==> src/rtl/hazard_scoreboard_unit_if.sv <==
// Decode/execute hazard bus. The master drives the pipeline status and the slave returns the stall and flush controls.
interface hazard_scoreboard_unit_if #(
    parameter int REG_AW = 5,
    parameter int PERF_W = 16
);
    logic              MemReadE;
    logic              MulDivE;
    logic [REG_AW-1:0] RD_E;
    logic [REG_AW-1:0] Rs1_D;
    logic [REG_AW-1:0] Rs2_D;
    logic              UseRs1_D;
    logic              UseRs2_D;
    logic              PCSrcE;
    logic              PCWrite;
    logic              IF_ID_Write;
    logic              FlushD;
    logic              FlushE;
    logic              StallD;
    logic [PERF_W-1:0] stall_cycles;

    modport master (
        output MemReadE, MulDivE, RD_E, Rs1_D, Rs2_D, UseRs1_D, UseRs2_D, PCSrcE,
        input  PCWrite, IF_ID_Write, FlushD, FlushE, StallD, stall_cycles
    );

    modport slave (
        input  MemReadE, MulDivE, RD_E, Rs1_D, Rs2_D, UseRs1_D, UseRs2_D, PCSrcE,
        output PCWrite, IF_ID_Write, FlushD, FlushE, StallD, stall_cycles
    );
endinterface

==> src/rtl/hazard_scoreboard_unit.sv <==
// Per-register countdown scoreboard for load-use and mul/div hazards. Controls are combinational (zero latency);
// decode is held until each source operand can be forwarded, and a taken branch overrides any stall.
module hazard_scoreboard_unit #(
    parameter int REG_AW   = 5,
    parameter int LOAD_LAT = 1,
    parameter int MD_LAT   = 3,
    parameter int PERF_W   = 16
) (
    input logic                     clk,
    input logic                     rst,
    hazard_scoreboard_unit_if.slave bus
);
    localparam int NREG    = 1 << REG_AW;
    localparam int MAX_LAT = (LOAD_LAT > MD_LAT) ? LOAD_LAT : MD_LAT;
    localparam int CNT_W   = (MAX_LAT > 1) ? $clog2(MAX_LAT) : 1;
    localparam logic [CNT_W-1:0] LD_INIT = CNT_W'(LOAD_LAT - 1);
    localparam logic [CNT_W-1:0] MD_INIT = CNT_W'(MD_LAT - 1);

    logic [CNT_W-1:0]  r_cnt [NREG];
    logic [PERF_W-1:0] r_stall_cycles;

    logic             w_long_e;
    logic [CNT_W-1:0] w_lat_init;
    logic             w_haz_rs1;
    logic             w_haz_rs2;
    logic             w_hazard;

    // The EX-stage producer is not in the scoreboard yet, so it is matched directly.
    assign w_long_e   = (bus.MemReadE | bus.MulDivE) & (bus.RD_E != '0);
    assign w_lat_init = bus.MemReadE ? LD_INIT : MD_INIT;
    assign w_haz_rs1  = bus.UseRs1_D & (bus.Rs1_D != '0) &
                        ((w_long_e & (bus.RD_E == bus.Rs1_D)) | (r_cnt[bus.Rs1_D] != '0));
    assign w_haz_rs2  = bus.UseRs2_D & (bus.Rs2_D != '0) &
                        ((w_long_e & (bus.RD_E == bus.Rs2_D)) | (r_cnt[bus.Rs2_D] != '0));
    assign w_hazard   = w_haz_rs1 | w_haz_rs2;

    always_comb begin
        bus.PCWrite     = 1'b1;
        bus.IF_ID_Write = 1'b1;
        bus.FlushD      = 1'b0;
        bus.FlushE      = 1'b0;
        bus.StallD      = 1'b0;
        if (rst) begin
            bus.PCWrite = 1'b1;
        end else if (bus.PCSrcE) begin
            bus.FlushD = 1'b1;
            bus.FlushE = 1'b1;
        end else if (w_hazard) begin
            bus.PCWrite     = 1'b0;
            bus.IF_ID_Write = 1'b0;
            bus.FlushE      = 1'b1;
            bus.StallD      = 1'b1;
        end
    end

    // Branches leave the counters alone: tracked producers are older than the branch.
    always_ff @(posedge clk) begin
        for (int i = 0; i < NREG; i++) begin
            if (rst || i == 0) begin
                r_cnt[i] <= '0;
            end else if (w_long_e && bus.RD_E == REG_AW'(i)) begin
                r_cnt[i] <= w_lat_init;
            end else if (r_cnt[i] != '0) begin
                r_cnt[i] <= r_cnt[i] - CNT_W'(1);
            end
        end
    end

    always_ff @(posedge clk) begin
        if (rst) begin
            r_stall_cycles <= '0;
        end else if (bus.StallD && r_stall_cycles != {PERF_W{1'b1}}) begin
            r_stall_cycles <= r_stall_cycles + PERF_W'(1);
        end
    end

    assign bus.stall_cycles = r_stall_cycles;
endmodule

==> src/flat_wrapper.sv <==
// flat-port wrapper written by rule: the top's interface ports become plain ports
module hazard_scoreboard_unit_flat 
#(
    parameter int REG_AW   = 5,
    parameter int LOAD_LAT = 1,
    parameter int MD_LAT   = 3,
    parameter int PERF_W   = 16
)
  (clk, rst, bus_MemReadE, bus_MulDivE, bus_RD_E, bus_Rs1_D, bus_Rs2_D, bus_UseRs1_D, bus_UseRs2_D, bus_PCSrcE, bus_PCWrite, bus_IF_ID_Write, bus_FlushD, bus_FlushE, bus_StallD, bus_stall_cycles);
  hazard_scoreboard_unit_if #(.REG_AW(REG_AW), .PERF_W(PERF_W)) bus_i ();
  input logic clk;
  input logic rst;
  input wire logic [$bits(bus_i.MemReadE)-1:0] bus_MemReadE;
  input wire logic [$bits(bus_i.MulDivE)-1:0] bus_MulDivE;
  input wire logic [$bits(bus_i.RD_E)-1:0] bus_RD_E;
  input wire logic [$bits(bus_i.Rs1_D)-1:0] bus_Rs1_D;
  input wire logic [$bits(bus_i.Rs2_D)-1:0] bus_Rs2_D;
  input wire logic [$bits(bus_i.UseRs1_D)-1:0] bus_UseRs1_D;
  input wire logic [$bits(bus_i.UseRs2_D)-1:0] bus_UseRs2_D;
  input wire logic [$bits(bus_i.PCSrcE)-1:0] bus_PCSrcE;
  output wire logic [$bits(bus_i.PCWrite)-1:0] bus_PCWrite;
  output wire logic [$bits(bus_i.IF_ID_Write)-1:0] bus_IF_ID_Write;
  output wire logic [$bits(bus_i.FlushD)-1:0] bus_FlushD;
  output wire logic [$bits(bus_i.FlushE)-1:0] bus_FlushE;
  output wire logic [$bits(bus_i.StallD)-1:0] bus_StallD;
  output wire logic [$bits(bus_i.stall_cycles)-1:0] bus_stall_cycles;
  assign bus_i.MemReadE = bus_MemReadE;
  assign bus_i.MulDivE = bus_MulDivE;
  assign bus_i.RD_E = bus_RD_E;
  assign bus_i.Rs1_D = bus_Rs1_D;
  assign bus_i.Rs2_D = bus_Rs2_D;
  assign bus_i.UseRs1_D = bus_UseRs1_D;
  assign bus_i.UseRs2_D = bus_UseRs2_D;
  assign bus_i.PCSrcE = bus_PCSrcE;
  assign bus_PCWrite = bus_i.PCWrite;
  assign bus_IF_ID_Write = bus_i.IF_ID_Write;
  assign bus_FlushD = bus_i.FlushD;
  assign bus_FlushE = bus_i.FlushE;
  assign bus_StallD = bus_i.StallD;
  assign bus_stall_cycles = bus_i.stall_cycles;
  hazard_scoreboard_unit #(.REG_AW(REG_AW), .LOAD_LAT(LOAD_LAT), .MD_LAT(MD_LAT), .PERF_W(PERF_W)) u_core (.clk(clk), .rst(rst), .bus(bus_i));
endmodule
==> config.mk <==
export PLATFORM = ihp-sg13g2
export DESIGN_NAME = hazard_scoreboard_unit_flat
export DESIGN_NICKNAME = d
export VERILOG_FILES = /design/src/rtl/hazard_scoreboard_unit_if.sv /design/src/rtl/hazard_scoreboard_unit.sv /design/src/flat_wrapper.sv
export SDC_FILE = /design/constraint.sdc
export NUM_CORES = 1
export LEC_CHECK = 0
export BUFFER_PORTS_ARGS = -buffer_cell sg13g2_buf_2
export CAP_MARGIN = 20
export CORE_ASPECT_RATIO = 0.6
export CORE_MARGIN = 20
export CORE_UTILIZATION = 30
export CTS_CLUSTER_DIAMETER = 200
export CTS_CLUSTER_SIZE = 7
export DETAILED_ROUTE_END_ITERATION = 8
export MAX_ROUTING_LAYER = Metal4
export PLACE_DENSITY = 0.54
export SLEW_MARGIN = 5
export SYNTH_ARGS = -nofsm -noshare
export SYNTH_HDL_FRONTEND = slang
export SYNTH_SLANG_ARGS = --single-unit
==> constraint.sdc <==
create_clock -name clk -period 3.2 [get_ports clk]
set_input_delay 0.32 -clock clk [delete_from_list [all_inputs] [get_ports clk]]
set_output_delay 0.32 -clock clk [all_outputs]
set_load 0.01 [all_outputs]
==> metrics.md, run 1 <==
| Metric | Value |
|---|---|
| Status | complete, but fails checks |
| Failing checks | max-fanout violations |
| Ant. Diodes | 0 |
| R2R Setup Slk | 1.40 ns |
| Via count | 4053 |
| Hold buffers post-CTS | 0 |
| DRC violations left | 0 |
| Post-route ant nets | 0 |
| CTS Sinks | 78 |
| Total Power | 2.56 mW |
| Hold Vio Cnt, Final | 0 |
| Synthesis-to-layout area growth | 15.7% |
| Nets | 719 |
| Reg power frac | 51.8% |
| Clock power share | 42.2% |
| Placer congestion estimate | approximately 0.56 |
| Fin Hold WS | 0.270 ns |
| H-tree levels | 4 |
| Reg2reg end | u_core.bus.stall_cycles[7]$_SDFFE_PP0P_ |
| Final Setup Violations | 0 |
| Hold Crit Endpoint | u_core.r_cnt[24][0]$_SDFFCE_PN0P_ |
| Post-Syn Area | approximately 9000 um2 |
| Power per cell area | 247 nW/um2 |
| Setup crit start kind | flop |
| Num ports | 43 |
| Lkg Pwr | between 1000 and 1500 nW |
| Setup Skew | 0.00774 ns |
| Non-filler instance count after layout | 697 |
| Width of the die | roughly 260 um |
| Switch share | 16.7% |
| Yosys cell types | 41 |
| Largest net degree at the start of global routing | 17 |
| Post-route cell area | about 10000 um2 |
| CTS tree | done |
| Place WS | about 1.0 ns |
| Most frequent cells in the layout | nor2_1 (88), dfrbpq_1 (78), tiehi (78) |
| Core area | 28700 um2 |
| Die Height | approximately 170 um |
| First-pass GRT wire length | 29.1 mm |
| Clock tree buffer depth | 2 |
| Worst skew pair latency | around 0.30 ns |
| Row cnt | 34 |
| Footprint of the multi-input gates | 4320 um2 |
| Syn avg cell area | 16.0 um2 |
| Vias in the first global route | approximately 4200 |
| Initial antenna violation count | 0 |
| Final max-slew violation count | 0 |
| R2R depth | 9 |
| DR WL/cell | 27.2 um |
| Maximum fanout along the worst path | 8 |
| Tap cells | 0 |
| CTS clk-pin slew, worst paths | 0.03 ns |
| Max_slew headroom | around 86% |
| Initial DRC count | 168 |
| Cells after DPL | 678 |
| Worst hold path class | reg2reg |
| Hold Crit Start | u_core.r_cnt[24][0]$_SDFFCE_PN0P_ |
| Grt total ovfl | 0 |
| Final worst-path cycle share | between 60% and 70% |
| Initial Util | 31.3% |
| Cells after Synth | 560 |
| Worst r2r src | u_core.r_cnt[12][0]$_SDFFCE_PN0P_ |
| Root Driver | buf_8 |
| Initial DRT Pass Iterations | 4 |
| Maxcap violations | 0 |
| Number of CTS-inserted buffers | 17 |
| Hold path depth | 1 |
| Routed WL | 19.0 mm |
| Min setup slack post-route | 1.06 ns |
| DPL Wire Length | 15.3 mm |
| CTS-repair resized insts | 0 |
| Die area | 45800 um2 |
| Setup TNS | 0 ns |
| Critical Path AT | 1.82 ns |
| Critical path required time | 2.88 ns |
| Worst Setup End Kind | primary output |
| Cell Area, Placed | slightly below 10000 um2 |
| Fmax | 468 MHz |
| Setup Buffers After CTS | 0 |
| Actual slew at the worst max-slew pin | 0.345 ns |
| Seq cells post-synth | 78 |
| RSZ-0062 raised after global routing | false |
| Total GRT Usage | between 7 and 8% |
| Fin crit period | 2.14 ns |
| Comb pwr share | under 10% |
| Most common cell after layout, fill and taps aside | nor2_1 |
| Kind of critical path | reg2out |
| Psw | 0.428 mW |
| P_int | 2.13 mW |
| Seq/Total Area, Yosys | 42.5% |
| Storage element area | approximately 3800 um2 |
| Fill count | 1832 |
| Fraction of layout cells with a size suffix above 1 | 10.5% |
| Max VDD drop | 4.50 mV |
| DR vias/cell | between 5 and 6 |
| Ys Warns | 1 |
| PortBufs | 42 |
| Max-fanout violation count | 1 |
| Layout Utilization | between 30% and 40% |
## sequential cells by signal (all words and copies together), names as in the netlist
name and count:
u_core.r_cnt 62, u_core.bus.stall_cycles 16
## synth_stat cells, drive strengths merged
master | n | area (um2)
a21o | 4 | 50.8
nand2b | 29 | 263
a221oi | 7 | 102
xnor2 | 1 | 14.5
and3 | 3 | 38.1
nor2 | 89 | 650
mux2 | 23 | 417
or2 | 15 | 136
nor3 | 8 | 87.1
tiehi | 1 | 7.26
dfrbpq | 78 | 3820
and2 | 7 | 63.5
or3 | 8 | 102
or4 | 4 | 58.1
nand3b | 31 | 394
a21oi | 50 | 481
nor4 | 35 | 392
nor2b | 19 | 176
and4 | 3 | 43.5
a22oi | 5 | 54.2
buf | 41 | 584
o21ai | 3 | 27.2
xor2 | 9 | 131
inv | 42 | 249
nand2 | 22 | 163
nand4 | 5 | 54.4
nand3 | 9 | 81.6
mux4 | 9 | 343
## critical path, stage by stage, from the launching register on
cell and delay [ns]:
dfrbpq_1 0.19, nor2_1 0.19, mux4_1 0.22, or3_1 0.08, nand4_1 0.11, a221oi_1 0.16
buf_1 0.22, nand2_2 0.14, nand3b_1 0.09, buf_2 0.10
## worst max path at each step
stage / startpoint / endpoint / slack, ns / cells past startpoint
floorplan: bus_Rs2_D[2] / bus_PCWrite / 1.45 / 11
global placement: bus_Rs1_D[0] / u_core.bus.stall_cycles[10]$_SDFFE_PP0P_ / 1.07 / 11
detailed placement: bus_Rs1_D[0] / u_core.bus.stall_cycles[8]$_SDFFE_PP0P_ / 1.03 / 11
CTS: u_core.r_cnt[12][0]$_SDFFCE_PN0P_ / bus_PCWrite / 0.99 / 9
global route: u_core.r_cnt[12][0]$_SDFFCE_PN0P_ / bus_IF_ID_Write / 0.89 / 9
finish: u_core.r_cnt[12][0]$_SDFFCE_PN0P_ / bus_IF_ID_Write / 1.06 / 9
## power by group through the flow
| stage | logic (mW) | clock network [mW] | registers (mW) |
|---|---|---|---|
| finish | 0.152 | 1.08 | 1.33 |
| global route | 0.166 | 1.14 | 1.33 |
| CTS | 0.151 | 1.11 | 1.33 |
| detailed placement | 0.150 | 0 | 1.34 |
| global placement | 0.148 | 0 | 1.34 |
| floorplan | 0.123 | 0 | 1.34 |
## per-layer routing
| layer | track usage, % | wire length (um) | part of all wire (%) |
|---|---|---|---|
| Metal2 | 12.5 | 9550 | 50 |
| Metal3 | 9.94 | 9190 | 48 |
| Metal4 | 0 | 229 | 1.2 |
| Metal5 | - | 0 | 0 |
## cell families after synthesis
kind of cell    synth area share (%)
simple gates                    30.1
buf+inv                         9.27
flops                           42.5
compound gates                  7.96
mux                             8.46
xor+xnor                        1.62
other cells                   0.0808
## final cells by class
cell class	count	share of cell area [%]
clock buffer	17	7.21
inverter	42	2.39
timing repair buffer	82	6.46
sequential	78	36.8
clock inverter	2	0.105
multi-input combinational	398	41.6
tie	78	5.45
(Power assumes the default switching activity.)
==> run 2: changes to the inputs <==
Settings changed: PLACE_DENSITY 0.54 to 0.55.
Clock period 3.2 ns to 1.9 ns, I/O delays scaled along.
==> metrics.md, run 2 (synthesized netlist as in run 1, its figures left out) <==
| Metric | Value |
|---|---|
| Status | complete, but fails checks (unchanged) |
| Failing checks | max-fanout violations (unchanged) |
| Max-fanout violation count | 1 (unchanged) |
| Largest Register | u_core.r_cnt (unchanged) |
| Critical path required time | 1.71 ns (was 2.88 ns) |
| Most common cell after layout, fill and taps aside | tiehi (was nor2_1) |
| DR WL/cell | 27.1 um (was 27.2 um) |
| Hold buffers post-CTS | 0 (unchanged) |
| Placer congestion estimate | 0.579 (was 0.562) |
| Width of the die | 263 um (unchanged) |
| Most frequent cells in the layout | tiehi (78), nor2_1 (73), dfrbpq_1 (70) (was nor2_1 (88), dfrbpq_1 (78), tiehi (78)) |
| Max VDD drop | 5.36 mV (was 4.50 mV) |
| Metal3 wire length | 8.95 mm (was 9.19 mm) |
| Actual slew at the worst max-slew pin | 0.336 ns (was 0.345 ns) |
| DRC violations left | 0 (unchanged) |
| Post-route ant nets | 0 (unchanged) |
| CTS clk-pin slew, worst paths | 0.03 ns (about the same) |
| CTS tree | done (unchanged) |
| DR vias/cell | 5.83 (was 5.81) |
| Initial DRC count | 213 (was 168) |
| Root Driver | buf_8 (unchanged) |
| First-pass GRT wire length | 29.7 mm (was 29.1 mm) |
| Worst path max stage delay | 0.25 ns (was 0.22 ns) |
| Post-route cell area | 10500 um2 (was 10400 um2) |
| H-tree levels | 4 (unchanged) |
| Number of CTS-inserted buffers | 17 (unchanged) |
| Max_slew headroom | 86.6% (was 86.2%) |
| Initial antenna violation count | 0 (unchanged) |
| Worst hold path class | in2reg (was reg2reg) |
| Maxcap violations | 0 (unchanged) |
| Cell Area, Placed | 9640 um2 (was 9630 um2) |
| Levels on crit path | 9 (unchanged) |
| Setup crit start kind | flop (unchanged) |
| Hold Vio Cnt, Final | 0 (unchanged) |
| Largest net degree at the start of global routing | 17 (unchanged) |
| Max reg flops | 62 (unchanged) |
| Num ports | 43 (unchanged) |
| Critical Path AT | 1.67 ns (was 1.82 ns) |
| Fraction of layout cells with a size suffix above 1 | 14.8% (was 10.5%) |
| Footprint of the multi-input gates | 4390 um2 (was 4320 um2) |
| Core area | 28700 um2 (unchanged) |
| CP Buf/Inv Count | 2 (unchanged) |
| Routed WL | 19.1 mm (was 19.0 mm) |
| Maximum fanout along the worst path | 4 (was 8) |
| Metal2 Wirelength | 9.89 mm (was 9.55 mm) |
| Initial DRT Pass Iterations | 4 (unchanged) |
| R2R depth | 11 (was 9) |
| Cells along the critical path | or2_1, mux4_1, nand2_1, a221oi_1, a221oi_1, buf_2, and2_2, a21oi_2, buf_2 (was nor2_1, mux4_1, or3_1, nand4_1, a221oi_1, buf_1, nand2_2, nand3b_1, buf_2) |
| Fin crit period | 1.86 ns |
| Die area | 45800 um2 (unchanged) |
| Grt total ovfl | 0 (unchanged) |
| Worst skew pair latency | 0.30 ns (about the same) |
| Via count | 4104 (was 4053) |
| Kind of critical path | reg2out (unchanged) |
| Row cnt | 34 (unchanged) |
| Die Height | 174 um (unchanged) |
| Fill count | 1830 (was 1832) |
| Crit-path slowest cell | a221oi_1 (was mux4_1) |
| Nets | 726 (was 719) |
| RSZ-0062 raised after global routing | true (was false) |
| Final Setup Violations | 0 (unchanged) |
| Worst Setup End Kind | primary output (unchanged) |
| DR WL Metal4 | 273 um (was 229 um) |
| Fmax | 538 MHz |
| PortBufs | 42 (unchanged) |
| Total GRT Usage | 7.75% (was 7.69%) |
| Hold path depth | 2 (was 1) |
| Tap cells | 0 (unchanged) |
| Ant. Diodes | 0 (unchanged) |
| CTS Sinks | 78 (unchanged) |
| Storage element area | 3840 um2 (was 3820 um2) |
| Top delay family on crit path | compound AO/OA/AOI/OAI gates (was simple AND/OR/NAND/NOR gates) |
| Synthesis-to-layout area growth | 17.2% (was 15.7%) |
| Power per cell area | 411 nW/um2 (was 247 nW/um2) |
| Initial Util | 31.3% (unchanged) |
| Final worst-path cycle share | 97.9% |
| DPL Wire Length | 15.2 mm (was 15.3 mm) |
| Setup Skew | 0.00764 ns (was 0.00774 ns) |
| Setup TNS | 0 ns (unchanged) |
| Clock tree buffer depth | 2 (unchanged) |
| Lkg Pwr | 1180 nW (was 1190 nW) |
| Vias in the first global route | 4330 (was 4232) |
| Final max-slew violation count | 0 (unchanged) |
[run 2: changes by cell type in the layout (fill, tap and decap cells not counted), sizes merged]
cell,change
buf,+7
[run 2: worst register-to-register path: stages, from the launching register on]
cell	delay (ns)
dfrbpq_1	0.19
or2_1	0.12
mux4_1	0.21
nand2_1	0.05
a221oi_1	0.08
a221oi_1	0.25
buf_2	0.16
buf_1	0.08
buf_1	0.12
buf_1	0.18
a21oi_1	0.11
mux2_1	0.15
[run 2: final cells by class]
type	instances	share of cell area, %
tie	78	5.37
sequential	78	36.4
inverter	42	2.36
multi-input combinational	398	41.6
clock buffer	17	7.11
clock inverter	2	0.103
timing repair buffer	89	6.99
[run 2: per-stage QoR]
stage                     worst slack, ns  util, %  hold WS (ns)  cells  total power [mW]
after global placement              0.151     33.6         0.263    678              2.50
after floorplan                     0.414        -         0.251    637              2.46
final                              0.0402     36.7        0.0877    704              4.33
after CTS                          0.0104     36.4        0.0779    699              4.35
after global routing              -0.0205     36.7        0.0844    704              4.45
after detailed placement           0.0491     33.6         0.269    678              2.51
[run 2: power breakdown]
group,switching (mW),internal [mW]
Combinational,0.159,0.104
Clock,0.563,1.26
Sequential,0.00435,2.23
[run 2: path summary, 6_finish.rpt]
path | startpoint | endpoint | slack [ns]
setup / recovery | u_core.r_cnt[27][0]$_SDFFCE_PN0P_ | bus_FlushE | 0.04
hold / removal | rst | u_core.r_cnt[31][1]$_DFFE_PP_ | 0.09
setup reg to reg | u_core.r_cnt[27][0]$_SDFFCE_PN0P_ | u_core.bus.stall_cycles[10]$_SDFFE_PP0P_ | 0.07
hold reg to reg | u_core.r_cnt[31][0]$_SDFFCE_PN0P_ | u_core.r_cnt[31][0]$_SDFFCE_PN0P_ | 0.28
[run 2: timing repair]
action                     CTS  global route
pin swaps                    1             8
gates resized for setup      8            19
setup endpoints to repair    4            10
gates cloned                 0             0
setup buffers                2             5
[run 2: layer usage]
layer	share of wire, %	global-route usage (%)	vias up
Metal1	-	-	2199
Metal2	52	13.1	1854
Metal3	47	9.66	51
Metal4	1.4	0	0
Metal5	0	-	-
==> run 3: changes to the inputs <==
Settings changed: CORE_UTILIZATION 30 to 32, PLACE_DENSITY 0.55 to 0.58.
==> metrics.md, run 3 (synthesized netlist as in run 1, its figures left out) <==
| Metric | Value |
|---|---|
| Cells along the critical path | or2_1, mux4_1, nand2_1, a221oi_1, a221oi_1, buf_2, and2_2, a21oi_2, buf_2 (unchanged) |
| Die Height | 170 um (was 174 um) |
| CTS Sinks | 78 (unchanged) |
| CTS clk-pin slew, worst paths | 0.03 ns (about the same) |
| Via count | 4160 (was 4104) |
| Tap cells | 0 (unchanged) |
| Final Setup Violations | 0 (unchanged) |
| DR vias/cell | 5.92 (was 5.83) |
| Most frequent cells in the layout | tiehi (78), nor2_1 (76), dfrbpq_1 (74) (was tiehi (78), nor2_1 (73), dfrbpq_1 (70)) |
| Max VDD drop | 4.49 mV (was 5.36 mV) |
| Number of CTS-inserted buffers | 17 (unchanged) |
| Die area | 43500 um2 (was 45800 um2) |
| Hold Vio Cnt, Final | 0 (unchanged) |
| Actual slew at the worst max-slew pin | 0.388 ns (was 0.336 ns) |
| Final worst-path cycle share | 95.9% (was 97.9%) |
| Largest Register | u_core.r_cnt (unchanged) |
| Total Power | 4.30 mW (was 4.33 mW) |
| CTS tree | done (unchanged) |
| Power per cell area | 410 nW/um2 (was 411 nW/um2) |
| Min setup slack post-route | 0.0776 ns (was 0.0402 ns) |
| Initial antenna violation count | 0 (unchanged) |
| Largest net degree at the start of global routing | 17 (unchanged) |
| Worst hold path class | in2reg (unchanged) |
| Metal2 Wirelength | 9.86 mm (was 9.89 mm) |
| Fin crit period | 1.82 ns (was 1.86 ns) |
| Metal3 wire length | 8.63 mm (was 8.95 mm) |
| Worst path max stage delay | 0.22 ns (was 0.25 ns) |
| First-pass GRT wire length | 28.9 mm (was 29.7 mm) |
| Lkg Pwr | 1080 nW (was 1180 nW) |
| DR WL Metal4 | 404 um (was 273 um) |
| DRC violations left | 0 (unchanged) |
| Fraction of layout cells with a size suffix above 1 | 13.5% (was 14.8%) |
| Critical path required time | 1.71 ns (about the same) |
| RSZ-0062 raised after global routing | true (unchanged) |
| Placer congestion estimate | 0.555 (was 0.579) |
| Root Driver | buf_8 (unchanged) |
| Worst Setup End Kind | primary output (unchanged) |
| Routed WL | 18.9 mm (was 19.1 mm) |
| Setup Skew | 0.00679 ns (was 0.00764 ns) |
| Initial DRC count | 211 (was 213) |
| PortBufs | 42 (unchanged) |
| Grt total ovfl | 0 (unchanged) |
| DR WL/cell | 26.9 um (was 27.1 um) |
| Initial Util | 33.3% (was 31.3%) |
| R2R depth | 7 (was 11) |
| Fmax | 549 MHz (was 538 MHz) |
| Critical Path AT | 1.63 ns (was 1.67 ns) |
| Nets | 725 (was 726) |
| Core area | 26900 um2 (was 28700 um2) |
| Worst skew pair latency | 0.30 ns (about the same) |
| Ant. Diodes | 0 (unchanged) |
| Most common cell after layout, fill and taps aside | tiehi (unchanged) |
| Status | complete, but fails checks (unchanged) |
| Kind of critical path | reg2out (unchanged) |
| DPL Wire Length | 14.9 mm (was 15.2 mm) |
| Post-route ant nets | 0 (unchanged) |
| Max reg flops | 62 (unchanged) |
| Crit-path slowest cell | mux4_1 (was a221oi_1) |
| Layout Utilization | 39.0% (was 36.7%) |
| Max-fanout violation count | 1 (unchanged) |
| Final max-slew violation count | 0 (unchanged) |
| Vias in the first global route | 4306 (was 4330) |
| Fill count | 1698 (was 1830) |
| Initial DRT Pass Iterations | 4 (unchanged) |
| Setup crit start kind | flop (unchanged) |
| Num ports | 43 (unchanged) |
| Fin Hold WS | 0.151 ns (was 0.0877 ns) |
| Cell Area, Placed | 9660 um2 (was 9640 um2) |
| Highest metal used | Metal4 (unchanged) |
| Width of the die | 256 um (was 263 um) |
| Total GRT Usage | 8.10% (was 7.75%) |
| Max_slew headroom | 84.5% (was 86.6%) |
| Row cnt | 33 (was 34) |
| Post-route cell area | 10500 um2 (about the same) |
| Maxcap violations | 0 (unchanged) |
| Synthesis-to-layout area growth | 16.9% (was 17.2%) |
| H-tree levels | 4 (unchanged) |
| Clock tree buffer depth | 2 (unchanged) |
| Place WS | 0.159 ns (was 0.0491 ns) |
| Maximum fanout along the worst path | 4 (unchanged) |
| Failing checks | max-fanout violations (unchanged) |
| Hold path depth | 3 (was 2) |
-- run 3: cell types whose count changed in the layout (fill, tap and decap cells not counted) --
cell,before,now
dfrbpq_1,70,74
or3_1,7,8
nor2_2,16,13
buf_4,1,0
nor2_1,73,76
dfrbpq_2,8,4
or3_2,1,0
-- run 3: path summary, 6_finish.rpt --
check,startpoint,endpoint,slack [ns]
hold / removal,bus_MemReadE,u_core.r_cnt[3][1]$_DFFE_PP_,0.15
setup / recovery,u_core.r_cnt[31][0]$_SDFFCE_PN0P_,bus_FlushE,0.08
hold reg to reg,u_core.r_cnt[7][0]$_SDFFCE_PN0P_,u_core.r_cnt[7][0]$_SDFFCE_PN0P_,0.28
setup reg to reg,u_core.bus.stall_cycles[0]$_SDFFE_PP0P_,u_core.bus.stall_cycles[4]$_SDFFE_PP0P_,0.18
-- run 3: repair_timing --
item | 4_1_cts | 5_1_grt
gates resized for setup | 7 | 12
endpoints found under the setup margin | 2 | 4
endpoints found under the hold margin | 0 | 0
pin swaps | 1 | 3
hold buffers | 0 | 0
setup buffers | 1 | 2
-- run 3: metal layers --
layer | vias up | GRT usage (%)
Metal1 | 2197 | -
Metal2 | 1879 | 13.9
Metal3 | 84 | 9.81
Metal4 | 0 | 0.0712
Metal5 | - | -
-- run 3: critical path: cells and delay by family (launching register included) --
kind | cells | cell delay, ns
buf+inv | 2 | 0.25
compound gates | 3 | 0.36
mux | 1 | 0.22
flops | 1 | 0.20
simple gates | 3 | 0.30
-- run 3: per-stage QoR --
| stage | std cells | TNS (ns) |
|---|---|---|
| after floorplan | 637 | 0 |
| after global placement | 681 | 0 |
| after detailed placement | 681 | 0 |
| after CTS | 701 | 0 |
| after global routing | 703 | -0.102 |
| final | 703 | 0 |
-- run 3: power breakdown --
part | internal [mW] | total [mW] | switching [mW]
sequential | 2.23 | 2.24 | 0.00445
combinational | 0.103 | 0.262 | 0.159
clock | 1.26 | 1.81 | 0.542
total | 3.60 | 4.30 | 0.706
-- run 3: layout make-up --
type,instances,area [um2],area share [%]
clock buffers,17,749,7.14
clock inverters,2,10.9,0.104
inverters,42,249,2.37
multi-input cells,398,4370,41.7
flip-flops and latches,78,3830,36.5
tie cells,78,566,5.39
repair buffers,88,722,6.88
